==> config.mk <==
export PLATFORM = ihp-sg13g2
export DESIGN_NAME = acc_trigger_packer_flat
export DESIGN_NICKNAME = d
export VERILOG_FILES = /design/src/rtl/acc_trigger_packer_if.sv /design/src/rtl/acc_trigger_packer.sv /design/src/flat_wrapper.sv
export SDC_FILE = /design/constraint.sdc
export NUM_CORES = 1
export LEC_CHECK = 0
export BUFFER_PORTS_ARGS = -buffer_cell sg13g2_buf_2
export CAP_MARGIN = 25
export CORE_UTILIZATION = 55
export DETAILED_ROUTE_END_ITERATION = 10
export GPL_TIMING_DRIVEN = 0
export HOLD_SLACK_MARGIN = 0.15
export PLACE_DENSITY = 0.78
export SLEW_MARGIN = 10
export SYNTH_ARGS = -nofsm -noshare
export SYNTH_HDL_FRONTEND = slang
export SYNTH_SLANG_ARGS = --single-unit
==> constraint.sdc <==
create_clock -name clk_i -period 1.6 [get_ports clk_i]
set_input_delay 0.08 -clock clk_i [delete_from_list [all_inputs] [get_ports clk_i]]
set_output_delay 0.08 -clock clk_i [all_outputs]
set_load 0.01 [all_outputs]
==> src/rtl/acc_trigger_packer_if.sv <==
// Bus bundle between the trigger source / dump FIFO side and acc_trigger_packer.
// The packer takes the slave view; the stimulus or integration shell takes master.
interface acc_trigger_packer_if;
  logic         pmt_scan_en_i;
  logic         acc_trigger_i;
  logic [15:0]  acc_data_i;
  logic         acc_fifo_full_i;
  logic         acc_trigger_latch_en_o;
  logic [255:0] acc_trigger_latch_o;
  logic [31:0]  trig_cnt_o;
  logic [15:0]  drop_cnt_o;
  logic         busy_o;

  modport master (
    output pmt_scan_en_i, acc_trigger_i, acc_data_i, acc_fifo_full_i,
    input  acc_trigger_latch_en_o, acc_trigger_latch_o, trig_cnt_o, drop_cnt_o, busy_o
  );

  modport slave (
    input  pmt_scan_en_i, acc_trigger_i, acc_data_i, acc_fifo_full_i,
    output acc_trigger_latch_en_o, acc_trigger_latch_o, trig_cnt_o, drop_cnt_o, busy_o
  );
endinterface

==> src/rtl/acc_trigger_packer.sv <==
// Timestamps trigger edges during a scan, packs four 64-bit records per 256-bit
// dump word, then flushes the partial word and emits an end-of-scan summary.
module acc_trigger_packer #(
  parameter real        TCQ     = 0.1,
  parameter logic [3:0] REC_TAG = 4'hA,
  parameter logic [3:0] END_TAG = 4'hF
) (
  input logic                 clk_i,
  input logic                 rst_n_i,
  acc_trigger_packer_if.slave bus
);

  typedef enum logic [1:0] {
    IDLE    = 2'd0,
    RUN     = 2'd1,
    FLUSH   = 2'd2,
    SUMMARY = 2'd3
  } state_t;

  state_t         state_r;
  state_t         state_nxt_s;
  logic           trig_d_r;
  logic [31:0]    ts_r;
  logic [1:0]     slot_r;
  logic [255:0]   hold_r;
  logic [255:0]   word_r;
  logic           pend_r;
  logic [31:0]    trig_cnt_r;
  logic [15:0]    drop_cnt_r;

  logic           start_s;
  logic           flush_s;
  logic           event_s;
  logic           emit_s;
  logic           drop_s;
  logic [63:0]    record_s;
  logic [255:0]   filled_s;
  logic [255:0]   summary_s;

  assign start_s  = (state_r == IDLE) && bus.pmt_scan_en_i;
  // Scan falling in RUN wins over a coincident trigger edge.
  assign flush_s  = (state_r == RUN) && !bus.pmt_scan_en_i;
  assign event_s  = (state_r == RUN) && bus.pmt_scan_en_i && bus.acc_trigger_i && !trig_d_r;
  assign record_s = {REC_TAG, trig_cnt_r[11:0], bus.acc_data_i, ts_r};
  assign summary_s = {END_TAG, 60'h0, trig_cnt_r, drop_cnt_r, 144'h0};
  assign emit_s   = pend_r || (state_r == SUMMARY);
  assign drop_s   = emit_s && bus.acc_fifo_full_i;

  // Holding word with the incoming record merged into the current slot
  always_comb begin
    filled_s = hold_r;
    case (slot_r)
      2'd0:    filled_s[63:0]    = record_s;
      2'd1:    filled_s[127:64]  = record_s;
      2'd2:    filled_s[191:128] = record_s;
      2'd3:    filled_s[255:192] = record_s;
      default: filled_s          = hold_r;
    endcase
  end

  // Next-state logic
  always_comb begin
    state_nxt_s = state_r;
    case (state_r)
      IDLE: begin
        if (bus.pmt_scan_en_i) state_nxt_s = RUN;
        else                   state_nxt_s = IDLE;
      end
      RUN: begin
        if (!bus.pmt_scan_en_i) state_nxt_s = FLUSH;
        else                    state_nxt_s = RUN;
      end
      FLUSH:   state_nxt_s = SUMMARY;
      SUMMARY: state_nxt_s = IDLE;
      default: state_nxt_s = IDLE;
    endcase
  end

  // State register
  always_ff @(posedge clk_i or negedge rst_n_i) begin
    if (!rst_n_i) state_r <= IDLE;
    else          state_r <= state_nxt_s;
  end

  // Trigger delay for edge detection, sampled in every state
  always_ff @(posedge clk_i or negedge rst_n_i) begin
    if (!rst_n_i) trig_d_r <= 1'b0;
    else          trig_d_r <= bus.acc_trigger_i;
  end

  // Timestamp: zero in the first RUN cycle, free-running with wrap inside RUN
  always_ff @(posedge clk_i or negedge rst_n_i) begin
    if (!rst_n_i)              ts_r <= 32'd0;
    else if (start_s)          ts_r <= 32'd0;
    else if (state_r == RUN)   ts_r <= ts_r + 32'd1;
    else                       ts_r <= ts_r;
  end

  // Record packing; a full or partial word is parked in word_r for one emit cycle
  always_ff @(posedge clk_i or negedge rst_n_i) begin
    if (!rst_n_i) begin
      slot_r <= 2'd0;
      hold_r <= 256'h0;
      word_r <= 256'h0;
      pend_r <= 1'b0;
    end else begin
      pend_r <= 1'b0;
      if (start_s) begin
        slot_r <= 2'd0;
        hold_r <= 256'h0;
      end else if (event_s) begin
        if (slot_r == 2'd3) begin
          word_r <= filled_s;
          pend_r <= 1'b1;
          hold_r <= 256'h0;
          slot_r <= 2'd0;
        end else begin
          hold_r <= filled_s;
          slot_r <= slot_r + 2'd1;
        end
      end else if (flush_s) begin
        if (slot_r != 2'd0) begin
          word_r <= hold_r;
          pend_r <= 1'b1;
        end
        hold_r <= 256'h0;
        slot_r <= 2'd0;
      end
    end
  end

  // Event and drop counters, cleared at scan start and held through IDLE
  always_ff @(posedge clk_i or negedge rst_n_i) begin
    if (!rst_n_i) begin
      trig_cnt_r <= 32'd0;
      drop_cnt_r <= 16'd0;
    end else if (start_s) begin
      trig_cnt_r <= 32'd0;
      drop_cnt_r <= 16'd0;
    end else begin
      if (event_s && (trig_cnt_r != 32'hFFFF_FFFF)) trig_cnt_r <= trig_cnt_r + 32'd1;
      if (drop_s && (drop_cnt_r != 16'hFFFF))       drop_cnt_r <= drop_cnt_r + 16'd1;
    end
  end

  // The strobe is gated by the FIFO full flag of the emit cycle itself.
  assign bus.acc_trigger_latch_en_o = emit_s && !bus.acc_fifo_full_i;
  assign bus.acc_trigger_latch_o    = (state_r == SUMMARY) ? summary_s : word_r;
  assign bus.trig_cnt_o             = trig_cnt_r;
  assign bus.drop_cnt_o             = drop_cnt_r;
  assign bus.busy_o                 = (state_r != IDLE);

endmodule

==> src/flat_wrapper.sv <==
// flat-port wrapper written by rule: the top's interface ports become plain ports
module acc_trigger_packer_flat 
#(
  parameter real        TCQ     = 0.1,
  parameter logic [3:0] REC_TAG = 4'hA,
  parameter logic [3:0] END_TAG = 4'hF
)
  (clk_i, rst_n_i, bus_pmt_scan_en_i, bus_acc_trigger_i, bus_acc_data_i, bus_acc_fifo_full_i, bus_acc_trigger_latch_en_o, bus_acc_trigger_latch_o, bus_trig_cnt_o, bus_drop_cnt_o, bus_busy_o);
  acc_trigger_packer_if bus_i ();
  input logic clk_i;
  input logic rst_n_i;
  input wire logic [$bits(bus_i.pmt_scan_en_i)-1:0] bus_pmt_scan_en_i;
  input wire logic [$bits(bus_i.acc_trigger_i)-1:0] bus_acc_trigger_i;
  input wire logic [$bits(bus_i.acc_data_i)-1:0] bus_acc_data_i;
  input wire logic [$bits(bus_i.acc_fifo_full_i)-1:0] bus_acc_fifo_full_i;
  output wire logic [$bits(bus_i.acc_trigger_latch_en_o)-1:0] bus_acc_trigger_latch_en_o;
  output wire logic [$bits(bus_i.acc_trigger_latch_o)-1:0] bus_acc_trigger_latch_o;
  output wire logic [$bits(bus_i.trig_cnt_o)-1:0] bus_trig_cnt_o;
  output wire logic [$bits(bus_i.drop_cnt_o)-1:0] bus_drop_cnt_o;
  output wire logic [$bits(bus_i.busy_o)-1:0] bus_busy_o;
  assign bus_i.pmt_scan_en_i = bus_pmt_scan_en_i;
  assign bus_i.acc_trigger_i = bus_acc_trigger_i;
  assign bus_i.acc_data_i = bus_acc_data_i;
  assign bus_i.acc_fifo_full_i = bus_acc_fifo_full_i;
  assign bus_acc_trigger_latch_en_o = bus_i.acc_trigger_latch_en_o;
  assign bus_acc_trigger_latch_o = bus_i.acc_trigger_latch_o;
  assign bus_trig_cnt_o = bus_i.trig_cnt_o;
  assign bus_drop_cnt_o = bus_i.drop_cnt_o;
  assign bus_busy_o = bus_i.busy_o;
  acc_trigger_packer #(.TCQ(TCQ), .REC_TAG(REC_TAG), .END_TAG(END_TAG)) u_core (.clk_i(clk_i), .rst_n_i(rst_n_i), .bus(bus_i));
endmodule
==> key figures, run 1 <==
Power and ir drop
  • Pwr Total: approximately 45,000 µW
  • Maximum VDD drop: approximately 14 mV
  • Static Leakage: ~2.4 µW
  • Power Dens Cells: ~680 nW/µm²

Die
  • Core box area: 94,800 µm²
  • Die width: 345 µm
  • Row cnt: 81
  • Starting density of the core: between 50% and 60%
  • IO Pins: 327
  • Die height: 345 µm
  • Tapcells: 0
  • Die area: between 100,000 and 150,000 µm²

Worst hold path
  • Hold Crit Class: reg -> reg
  • Hold Crit Depth: 1

Timing
  • Clock skew: 8.13 ps
  • Slew @ Worst Pin: 332 ps
  • Rel. slew slack: 86.7%
  • Final setup fails: roughly 180
  • Hold Fails Final Rpt: 0
  • Minimum clock period: about 1700 ps
  • Fmax: roughly 0.6 GHz
  • Post-route setup TNS: -3760 ps
  • RSZ-0062 raised after global routing: yes
  • Number of max-slew violations in the final report: 0
  • Max-fanout violation count: 1
  • Crit share post-route: 104%
  • Setup WS post-layout: -69.4 ps

Synth
  • Sequential area share after synthesis: 55.4%
  • Cells after synthesis: 2,690
  • Synth unique cells: 32
  • Post-synthesis cell area: about 53,000 µm²
  • Yosys reg bits: 598
  • Mapped Nets: roughly 2,700
  • Synth warn: 1
  • Avg Cell Area, Syn: 19.7 µm²

Cells and area
  • Commonest non-fill, non-tap cells in the layout: dfrbpq_1, buf_2, mux2_1, and2_1, buf_1
  • Commonest non-fill, non-tap cell in the layout: dfrbpq_1
  • Syn-to-layout area delta: 25.0%
  • Antenna Diode Count: 0
  • Multi-input gate area: ~20,000 µm²
  • Sequential cell area: a little under 30,000 µm²
  • Non-filler cells, final: 3,478
  • Layout net count: around 3,500
  • Fill cells: between 3,000 and 4,000
  • Layout cell share with drive strength beyond 1: 22.7%

CTS
  • CTS Buf Count: between 90 and 100
  • Root Buffer: buf_16
  • Worst-Skew Late Latency: 330 ps
  • CTS tree: done
  • CTS Sinks: between 500 and 600
  • CTS H-tree depth: 4
  • Bufs on Longest Clock Path: 3
  • Clk slew on worst S/H paths: approximately 20 ps

Global routing
  • Initial antenna violation count: 0
  • GRT overflow: 0
  • Grt Metal2 use: between 30% and 40%
  • GR peak layer: Metal2
  • GRT Overall Usage: about 14%
  • Largest net degree at the start of global routing: 17
  • Vias in the first global route: around 24,000
  • GR Util Metal3: a little over a fifth
  • Metal4 Use GR: less than 1%
  • First-pass GRT wire length: ~190 mm

Worst setup path
  • Cells along the critical path: dlygate4sd3_1 > buf_2 > nand3b_1 > buf_8 > or4_1 > buf_8 > buf_1 > buf_8 > buf_8 > buf_8 > buf_8 > o21ai_1 > mux2_1
  • CP Capture Type: register
  • Slowest cell delay on critical path: approximately 370 ps
  • R2R cell count: 11
  • Data required, critical path: about 1800 ps
  • Slowest-stage cell, CP: dlygate4sd3_1
  • Buf+Inv Stages, Crit Path: 9
  • Crit Path Category: in -> reg
  • CP arrival: roughly 1900 ps
  • CP dominant cell by count: buf_8
  • Cell family with most CP delay: buffers and inverters
  • Critical path peak fanout: 8
  • CP Launch Type: input pin
  • WP depth: 13

Place
  • Gpl congestion: ~0.5
  • DP Wirelength: around 100 mm
  • Input/output buffers: 309
  • Cell count after placement: 3,299

Drt
  • Drt initial violations: 1,949
  • Vias per Instance: 6.84
  • Drt pass-1 iters: 5
  • Routed WL: approximately 140 mm
  • Wire length per cell: 39.5 µm
  • DRC Markers: 0
  • Via Count: around 24,000
  • Final ANT Viol Nets: 0

Status
  • Status: finished, violations left
  • Failing checks: fanout limit, setup timing

Job
  • Max Cap Violations: 0
[Yosys cell counts]
cell type | count | area [µm²]
buf_8 | 36 | 849
buf_1 | 126 | 914
nand3b_1 | 6 | 76.2
dfrbpq_1 | 598 | 29300
nor3_1 | 19 | 172
or4_1 | 2 | 29.0
buf_4 | 59 | 856
nor2_1 | 155 | 1120
a21o_1 | 131 | 1660
a21oi_2 | 8 | 116
nor2b_1 | 135 | 1220
nand2_1 | 57 | 414
nor2_2 | 2 | 21.8
a22oi_1 | 65 | 705
and3_1 | 6 | 76.2
nor4_2 | 3 | 65.3
nand2b_1 | 6 | 54.4
nand3_1 | 29 | 263
or3_1 | 24 | 305
nand4_1 | 28 | 305
inv_1 | 97 | 528
o21ai_1 | 95 | 862
or2_1 | 8 | 72.6
and4_1 | 13 | 189
xnor2_1 | 6 | 87.1
nor3_2 | 2 | 32.7
and2_1 | 348 | 3160
a21oi_1 | 123 | 1120
a221oi_1 | 4 | 58.1
mux2_1 | 409 | 7420
nor4_1 | 8 | 87.1
buf_2 | 82 | 744
[where the power goes]
part / total, µW / switching [µW] / internal, µW
registers: 22600 / 473 / 22200
clock network: 13300 / 4530 / 8800
logic: 9290 / 5170 / 4120
[final cells by class]
type                    instances  share of cell area (%)
clock inverters                 1                  0.0110
inverters                      97                   0.801
clock buffers                  97                    6.65
plain buffers                 291                    6.18
repair buffers                702                    12.1
multi-input cells            1692                    29.9
flip-flops and latches        598                    44.3
[cells by family (layout without fill, tap and decap cells)]
logic type	after synthesis	in the layout	share of synthesized area, %
and+or+nand+nor	851	851	14.5
DFF	598	598	55.4
AOI/OAI and AO/OA	426	426	8.55
muxes	409	409	14.0
buffers and inverters	400	1188	7.36
xor gates and xnor gates	6	6	0.165
[stage by stage]
step | instance area (µm²) | util, % | hold WS [ps] | worst slack [ps]
finish | 66100 | 69.8 | 272 | -69.4
global route | 66100 | 69.8 | 239 | -138
global placement | 55700 | 58.8 | 189 | -5910
CTS | 63900 | 67.4 | 230 | 0.340
detailed placement | 57900 | 61.0 | 192 | -821
floorplan | 52900 | - | 112 | 209
[registers in the layout, indices dropped and copies added (netlist names)]
signal	flops
u_core.word_r	256
u_core.trig_d_r	1
u_core.state_r	2
u_core.ts_r	32
u_core.bus.drop_cnt_o	16
u_core.pend_r	1
u_core.slot_r	2
u_core.hold_r	256
u_core.bus.trig_cnt_o	32
[final timing paths]
check,startpoint,endpoint,slack (ps)
setup / recovery,bus_acc_trigger_i,u_core.word_r[215],-70
hold / removal,u_core.hold_r[219],u_core.hold_r[219],270
setup reg to reg,u_core.trig_d_r,u_core.word_r[215],-40
hold reg to reg,u_core.hold_r[219],u_core.hold_r[219],270
max in group asynchronous,rst_n_i,u_core.bus.drop_cnt_o[14],120
min in group asynchronous,rst_n_i,u_core.word_r[143],570
[metal layers]
metal   vias up  wire length [µm]
Metal1    11100                 -
Metal2    11700             70900
Metal3      974             58200
Metal4       14              7990
Metal5        -               102
[worst register-to-register path: stages (launching register included)]
cell	delay (ps)
dfrbpq_1	180
nand3b_1	160
buf_8	120
or4_1	210
buf_8	100
buf_1	80
buf_8	80
buf_8	80
buf_8	80
buf_8	90
o21ai_1	190
mux2_1	150
[repair_timing]
item	4_1_cts	5_1_grt
resized for setup	227	206
endpoints found under the setup margin	694	502
pin swaps	9	23
endpoints found under the hold margin	106	0
hold buffers	19	0
setup buffers	21	54
Note: power is estimated with default switching activity, not from simulation.
==> run 2, diff against run 1 <==
--- a/config.mk
+++ b/config.mk
@@ -14,2 +14,3 @@
 export PLACE_DENSITY = 0.78
+export SETUP_SLACK_MARGIN = 0.05
 export SLEW_MARGIN = 10
--- a/constraint.sdc
+++ b/constraint.sdc
@@ -3,2 +3,2 @@
 set_output_delay 0.08 -clock clk_i [all_outputs]
-set_load 0.01 [all_outputs]
+set_load 0.005 [all_outputs]
==> key figures, run 2 (synthesized netlist as in run 1, its figures left out) <==
Cells and area
  • Commonest non-fill, non-tap cells in the layout: dfrbpq_1, buf_2, mux2_1, and2_1, buf_1
  • Commonest non-fill, non-tap cell in the layout: dfrbpq_1
  • Layout net count: 3,538 (+1.2%)
  • Syn-to-layout area delta: 31.2%
  • Antenna Diode Count: 0 (unchanged)
  • Fill cells: 3,547 (-9.9%)
  • Layout cell share with drive strength beyond 1: 27.7% (+5.1 points)
  • Top flop regs: u_core.hold_r (256), u_core.word_r (256)
  • Finished Cell Area: 69,400 µm² (+4.9%)

Worst hold path
  • Hold Crit Class: in -> reg

Timing
  • Max-fanout violation count: 1 (unchanged)
  • Minimum clock period: 1650 ps (-19.5 ps)
  • Fin Hold WS: 215 ps (-56.6 ps)
  • Crit share post-route: 103% (-1.2 points)
  • Clock skew: 8.74 ps (+0.615 ps)
  • Setup WS post-layout: -50.0 ps (+19.5 ps)
  • Hold Fails Final Rpt: 0 (unchanged)
  • Final setup fails: 10 (-95%)
  • Number of max-slew violations in the final report: 0 (unchanged)
  • Fmax: 0.606 GHz (+1.2%)
  • Slew @ Worst Pin: 370 ps (+38.0 ps)
  • Rel. slew slack: 85.2% (-1.5 points)
  • RSZ-0062 raised after global routing: yes

Place
  • DP Wirelength: 102 mm (unchanged)
  • Dpl ws: -821 ps (unchanged)
  • Input/output buffers: 309 (unchanged)
  • DP Area: 57,900 µm² (unchanged)
  • Gpl congestion: 0.514 (unchanged)

Worst setup path
  • Cells along the critical path: buf_8 > buf_1 > buf_1 > inv_1 > a21oi_1 > nand2b_1 > buf_4 > buf_1 > buf_2 > a22oi_1 > inv_1
  • Slowest cell delay on critical path: 230 ps (-140 ps)
  • CP arrival: 1860 ps (about the same)
  • Crit Path Category: reg -> reg
  • CP dominant cell by count: buf_1
  • Critical path peak fanout: 8 (unchanged)
  • CP Capture Type: register
  • Data required, critical path: 1810 ps (about the same)
  • Slowest-stage cell, CP: a21oi_1
  • CP Launch Type: register

Status
  • Status: finished, violations left
  • Failing checks: fanout limit, setup timing

Power and ir drop
  • Maximum VDD drop: 12.3 mV (-13%)
  • Logic pwr share: 22.6% (+2.1 points)
  • Power Dens Cells: 672 nW/µm² (-1.8%)
  • Static Leakage: 2.35 µW (-2.9%)
  • Clock network power share: 28.7% (-0.8 points)
  • Seq pwr share: 48.6% (-1.4 points)
  • P_sw: 10,400 µW (+2.4%)
  • Switching Fraction: 22.3% (-0.13 points)
  • Internal power component: 36,200 µW (+3.2%)

CTS
  • Root Buffer: buf_16
  • CTS H-tree depth: 4 (unchanged)
  • CTS tree: done
  • CTS Buf Count: 92 (unchanged)
  • Clk slew on worst S/H paths: 30 ps (about the same)
  • Worst-Skew Late Latency: 330 ps (about the same)
  • CTS Sinks: 598 (unchanged)
  • Bufs on Longest Clock Path: 3 (unchanged)

Die
  • Starting density of the core: 55.8% (unchanged)
  • Die height: 345 µm (unchanged)
  • IO Pins: 327 (unchanged)
  • Row cnt: 81 (unchanged)
  • Core box area: 94,800 µm² (unchanged)
  • Die area: 119,000 µm² (unchanged)
  • Die width: 345 µm (unchanged)
  • Tapcells: 0 (unchanged)

Drt
  • Wire length per cell: 41.0 µm (+4.0%)
  • Final ANT Viol Nets: 0 (unchanged)
  • Via Count: 24,800 (+4.2%)
  • Routed WL: 144 mm (+5.3%)
  • DRC Markers: 0 (unchanged)
  • Drt initial violations: 2,162 (+11%)
  • Vias per Instance: 7.04 (+2.9%)
  • Drt pass-1 iters: 5 (unchanged)

Global routing
  • Largest net degree at the start of global routing: 17 (unchanged)
  • First-pass GRT wire length: 195 mm (+1.7%)
  • GRT Overall Usage: 14.4% (+0.26 points)
  • Initial antenna violation count: 0 (unchanged)
  • Vias in the first global route: 23,800 (+0.56%)
  • GRT overflow: 0 (unchanged)

Job
  • Max Cap Violations: 0 (unchanged)
## run 2: timing repair
item,in CTS,in global routing
setup buffers,30,78
hold buffers,19,0
endpoints found under the hold margin,105,0
gates resized for setup,383,393
endpoints found under the setup margin,725,598
gates cloned,0,0
pin swaps,18,73
## run 2: area by class of cell
type	count	area, µm²	area share [%]
buffer	301	5110	7.36
sequential	598	29300	42.2
clock inverter	1	7.26	0.0105
timing repair buffer	735	9800	14.1
multi-input combinational	1692	20200	29.2
inverter	97	528	0.761
clock buffer	97	4400	6.34
## run 2: final timing paths
kind                                     from                 end  slack [ps]  cells after the start
setup reg to reg            u_core.state_r[0]  u_core.hold_r[169]         -50                     11
hold / removal              bus_pmt_scan_en_i    u_core.slot_r[0]         220                      6
min in group asynchronous             rst_n_i  u_core.word_r[143]         560                      4
hold reg to reg            u_core.hold_r[198]  u_core.hold_r[198]         270                      1
setup / recovery            u_core.state_r[0]  u_core.hold_r[169]         -50                     11
max in group asynchronous             rst_n_i  u_core.hold_r[158]         100                      7
## run 2: critical path, delay by kind of cell (launching register included)
kind / cells / cell delay [ps]
compound gates: 2 / 410
simple gates: 1 / 110
buf+inv: 8 / 820
flops: 1 / 180
## run 2: per-layer routing
layer,track usage (%),wire [µm],share of wire [%],vias to the layer above
Metal1,-,-,-,11200
Metal2,36.0,73700,51,12300
Metal3,21.9,59400,41,1325
Metal4,1.17,11300,7.8,22
Metal5,0,147,0.10,-
## run 2: power groups by stage
stage,registers (µW),logic (µW),clock network [µW]
finish,22700,10500,13400
global route,22700,11200,13800
CTS,22600,8900,13200
detailed placement,22700,7630,0
global placement,23100,6790,0
floorplan,22600,4010,0
## run 2: through the flow
| step | TNS, ps | instances | total power [µW] | util, % |
|---|---|---|---|---|
| 2_1_floorplan | 0 | 2690 | 26600 | - |
| 3_3_place_gp | -3326130 | 2999 | 29900 | 58.8 |
| 3_5_place_dp | -191900 | 3299 | 30400 | 61.0 |
| 4_1_cts | -193 | 3445 | 44700 | 68.9 |
| 5_1_grt | -18200 | 3521 | 47700 | 73.2 |
| 6_report | -117 | 3521 | 46600 | 73.2 |
==> run 3, diff against run 2 <==
SKIP_CTS_REPAIR_TIMING = 1   (was default)
==> key figures, run 3 (synthesized netlist as in run 1, its figures left out) <==
Die
  • Core box area: 94,800 µm² (unchanged)
  • Row cnt: 81 (unchanged)
  • IO Pins: 327 (unchanged)
  • Starting density of the core: 55.8% (unchanged)
  • Die height: 345 µm (unchanged)
  • Tapcells: 0 (unchanged)
  • Die area: 119,000 µm² (unchanged)
  • Die width: 345 µm (unchanged)

Place
  • DP Wirelength: 102 mm (unchanged)
  • Gpl congestion: 0.514 (unchanged)
  • Dpl ws: -821 ps (unchanged)
  • Input/output buffers: 309 (unchanged)

Status
  • Status: finished, violations left
  • Failing checks: fanout limit, setup timing

Worst hold path
  • Hold Crit Class: in -> reg
  • Hold Crit Depth: 2 (-4)

Global routing
  • Largest net degree at the start of global routing: 17 (unchanged)
  • Grt Metal2 use: 34.8% (-1.3 points)
  • Metal4 Use GR: 0.747% (-0.42 points)
  • Vias in the first global route: 23,500 (-1.5%)
  • GR peak layer: Metal2
  • GR Util Metal3: 21.7% (-0.22 points)
  • GRT Overall Usage: 14.0% (-0.44 points)
  • GRT overflow: 0 (unchanged)
  • Initial antenna violation count: 0 (unchanged)
  • First-pass GRT wire length: 189 mm (-2.9%)

Worst setup path
  • R2R cell count: 11 (unchanged)
  • Critical path peak fanout: 8 (unchanged)
  • Data required, critical path: 1810 ps (about the same)
  • CP Launch Type: register
  • Crit Path Category: reg -> reg
  • CP arrival: 1840 ps (-20 ps)
  • CP Capture Type: register

Drt
  • DRC Markers: 0 (unchanged)
  • Via Count: 23,600 (-5.0%)
  • Final ANT Viol Nets: 0 (unchanged)
  • Metal2 Wirelength: 69.5 mm (-5.7%)
  • Metal3 wire len: 57.4 mm (-3.3%)
  • Vias per Instance: 6.79 (-3.6%)
  • Routed WL: 134 mm (-7.2%)
  • Wire length per cell: 38.6 µm (-5.9%)
  • Routed length on Metal4: 7.06 mm (-37%)
  • Drt pass-1 iters: 5 (unchanged)
  • Drt initial violations: 1,696 (-22%)

Cells and area
  • Layout net count: 3,489 (-1.4%)
  • Fill cells: 4,081 (+15%)
  • Syn-to-layout area delta: 23.1%
  • Commonest non-fill, non-tap cell in the layout: dfrbpq_1
  • Final Util: 68.7% (-4.5 points)
  • Top flop regs: u_core.hold_r (256), u_core.word_r (256)
  • Antenna Diode Count: 0 (unchanged)
  • Layout cell share with drive strength beyond 1: 22.4% (-5.4 points)
  • Commonest non-fill, non-tap cells in the layout: dfrbpq_1, buf_2, mux2_1, and2_1, buf_1

CTS
  • Clk slew on worst S/H paths: 20 ps (about the same)
  • Bufs on Longest Clock Path: 3 (unchanged)
  • Worst-Skew Late Latency: 330 ps (about the same)
  • CTS Buf Count: 92 (unchanged)
  • CTS Sinks: 598 (unchanged)
  • CTS H-tree depth: 4 (unchanged)
  • Root Buffer: buf_16
  • CTS tree: done

Power and ir drop
  • Maximum VDD drop: 13.0 mV (+5.7%)
  • Power Dens Cells: 686 nW/µm² (+2.2%)
  • Pwr Total: 44,700 µW (-4.1%)
  • Static Leakage: 2.44 µW (+3.6%)

Timing
  • Slew @ Worst Pin: 360 ps (-10.6 ps)
  • Rel. slew slack: 85.6% (+0.42 points)
  • Hold Fails Final Rpt: 0 (unchanged)
  • Clock skew: 9.20 ps (+0.455 ps)
  • Setup WS post-layout: -27.8 ps (+22.2 ps)
  • Fin Hold WS: 237 ps (+21.4 ps)
  • Post-route setup TNS: -230 ps (-112 ps)
  • Minimum clock period: 1630 ps (-22.2 ps)
  • Max-fanout violation count: 1 (unchanged)
  • Fmax: 0.614 GHz (+1.4%)
  • Crit share post-route: 102% (-1.4 points)
  • RSZ-0062 raised after global routing: yes
  • Final setup fails: 17 (+7)
  • Number of max-slew violations in the final report: 0 (unchanged)

Job
  • Max Cap Violations: 0 (unchanged)
## run 3: cell type report
type                       instances  area, µm²  area share [%]
sequential                       598      29300            45.0
multi-input combinational       1692      19800            30.4
timing repair buffer             685       7200            11.1
clock buffer                      97       4400            6.76
buffer                           302       3860            5.93
inverter                          97        530           0.814
clock inverter                     1       7.26          0.0111
## run 3: final timing paths
| path | from | end | slack [ps] |
|---|---|---|---|
| setup / recovery | u_core.trig_d_r | u_core.word_r[165] | -30 |
| hold / removal | bus_acc_trigger_i | u_core.trig_d_r | 240 |
| setup reg to reg | u_core.trig_d_r | u_core.word_r[165] | -30 |
| hold reg to reg | u_core.hold_r[219] | u_core.hold_r[219] | 270 |
| max in group asynchronous | rst_n_i | u_core.word_r[126] | 160 |
| min in group asynchronous | rst_n_i | u_core.word_r[143] | 560 |
## run 3: through the flow
stage / area (µm²) / instances
finish: 65100 / 3472
global route: 65100 / 3472
CTS: 62300 / 3397
detailed placement: 57900 / 3299
global placement: 55700 / 2999
floorplan: 52900 / 2690
## run 3: critical path, stage by stage (launching register included)
cell,delay [ps]
dfrbpq_1,180
nand3b_1,110
buf_4,120
or4_1,220
buf_8,110
o21ai_1,70
buf_8,160
buf_16,90
buf_16,80
buf_4,110
buf_8,90
mux2_1,160
## run 3: routing by layer
| metal | up-vias | share of wire [%] |
|---|---|---|
| Metal1 | 11100 | - |
| Metal2 | 11600 | 52 |
| Metal3 | 901 | 43 |
| Metal4 | 13 | 5.3 |
| Metal5 | - | 0.098 |
## run 3: power by group
part	internal [µW]	switching [µW]
logic	3910	4860
registers	22200	454
clock network	8800	4500
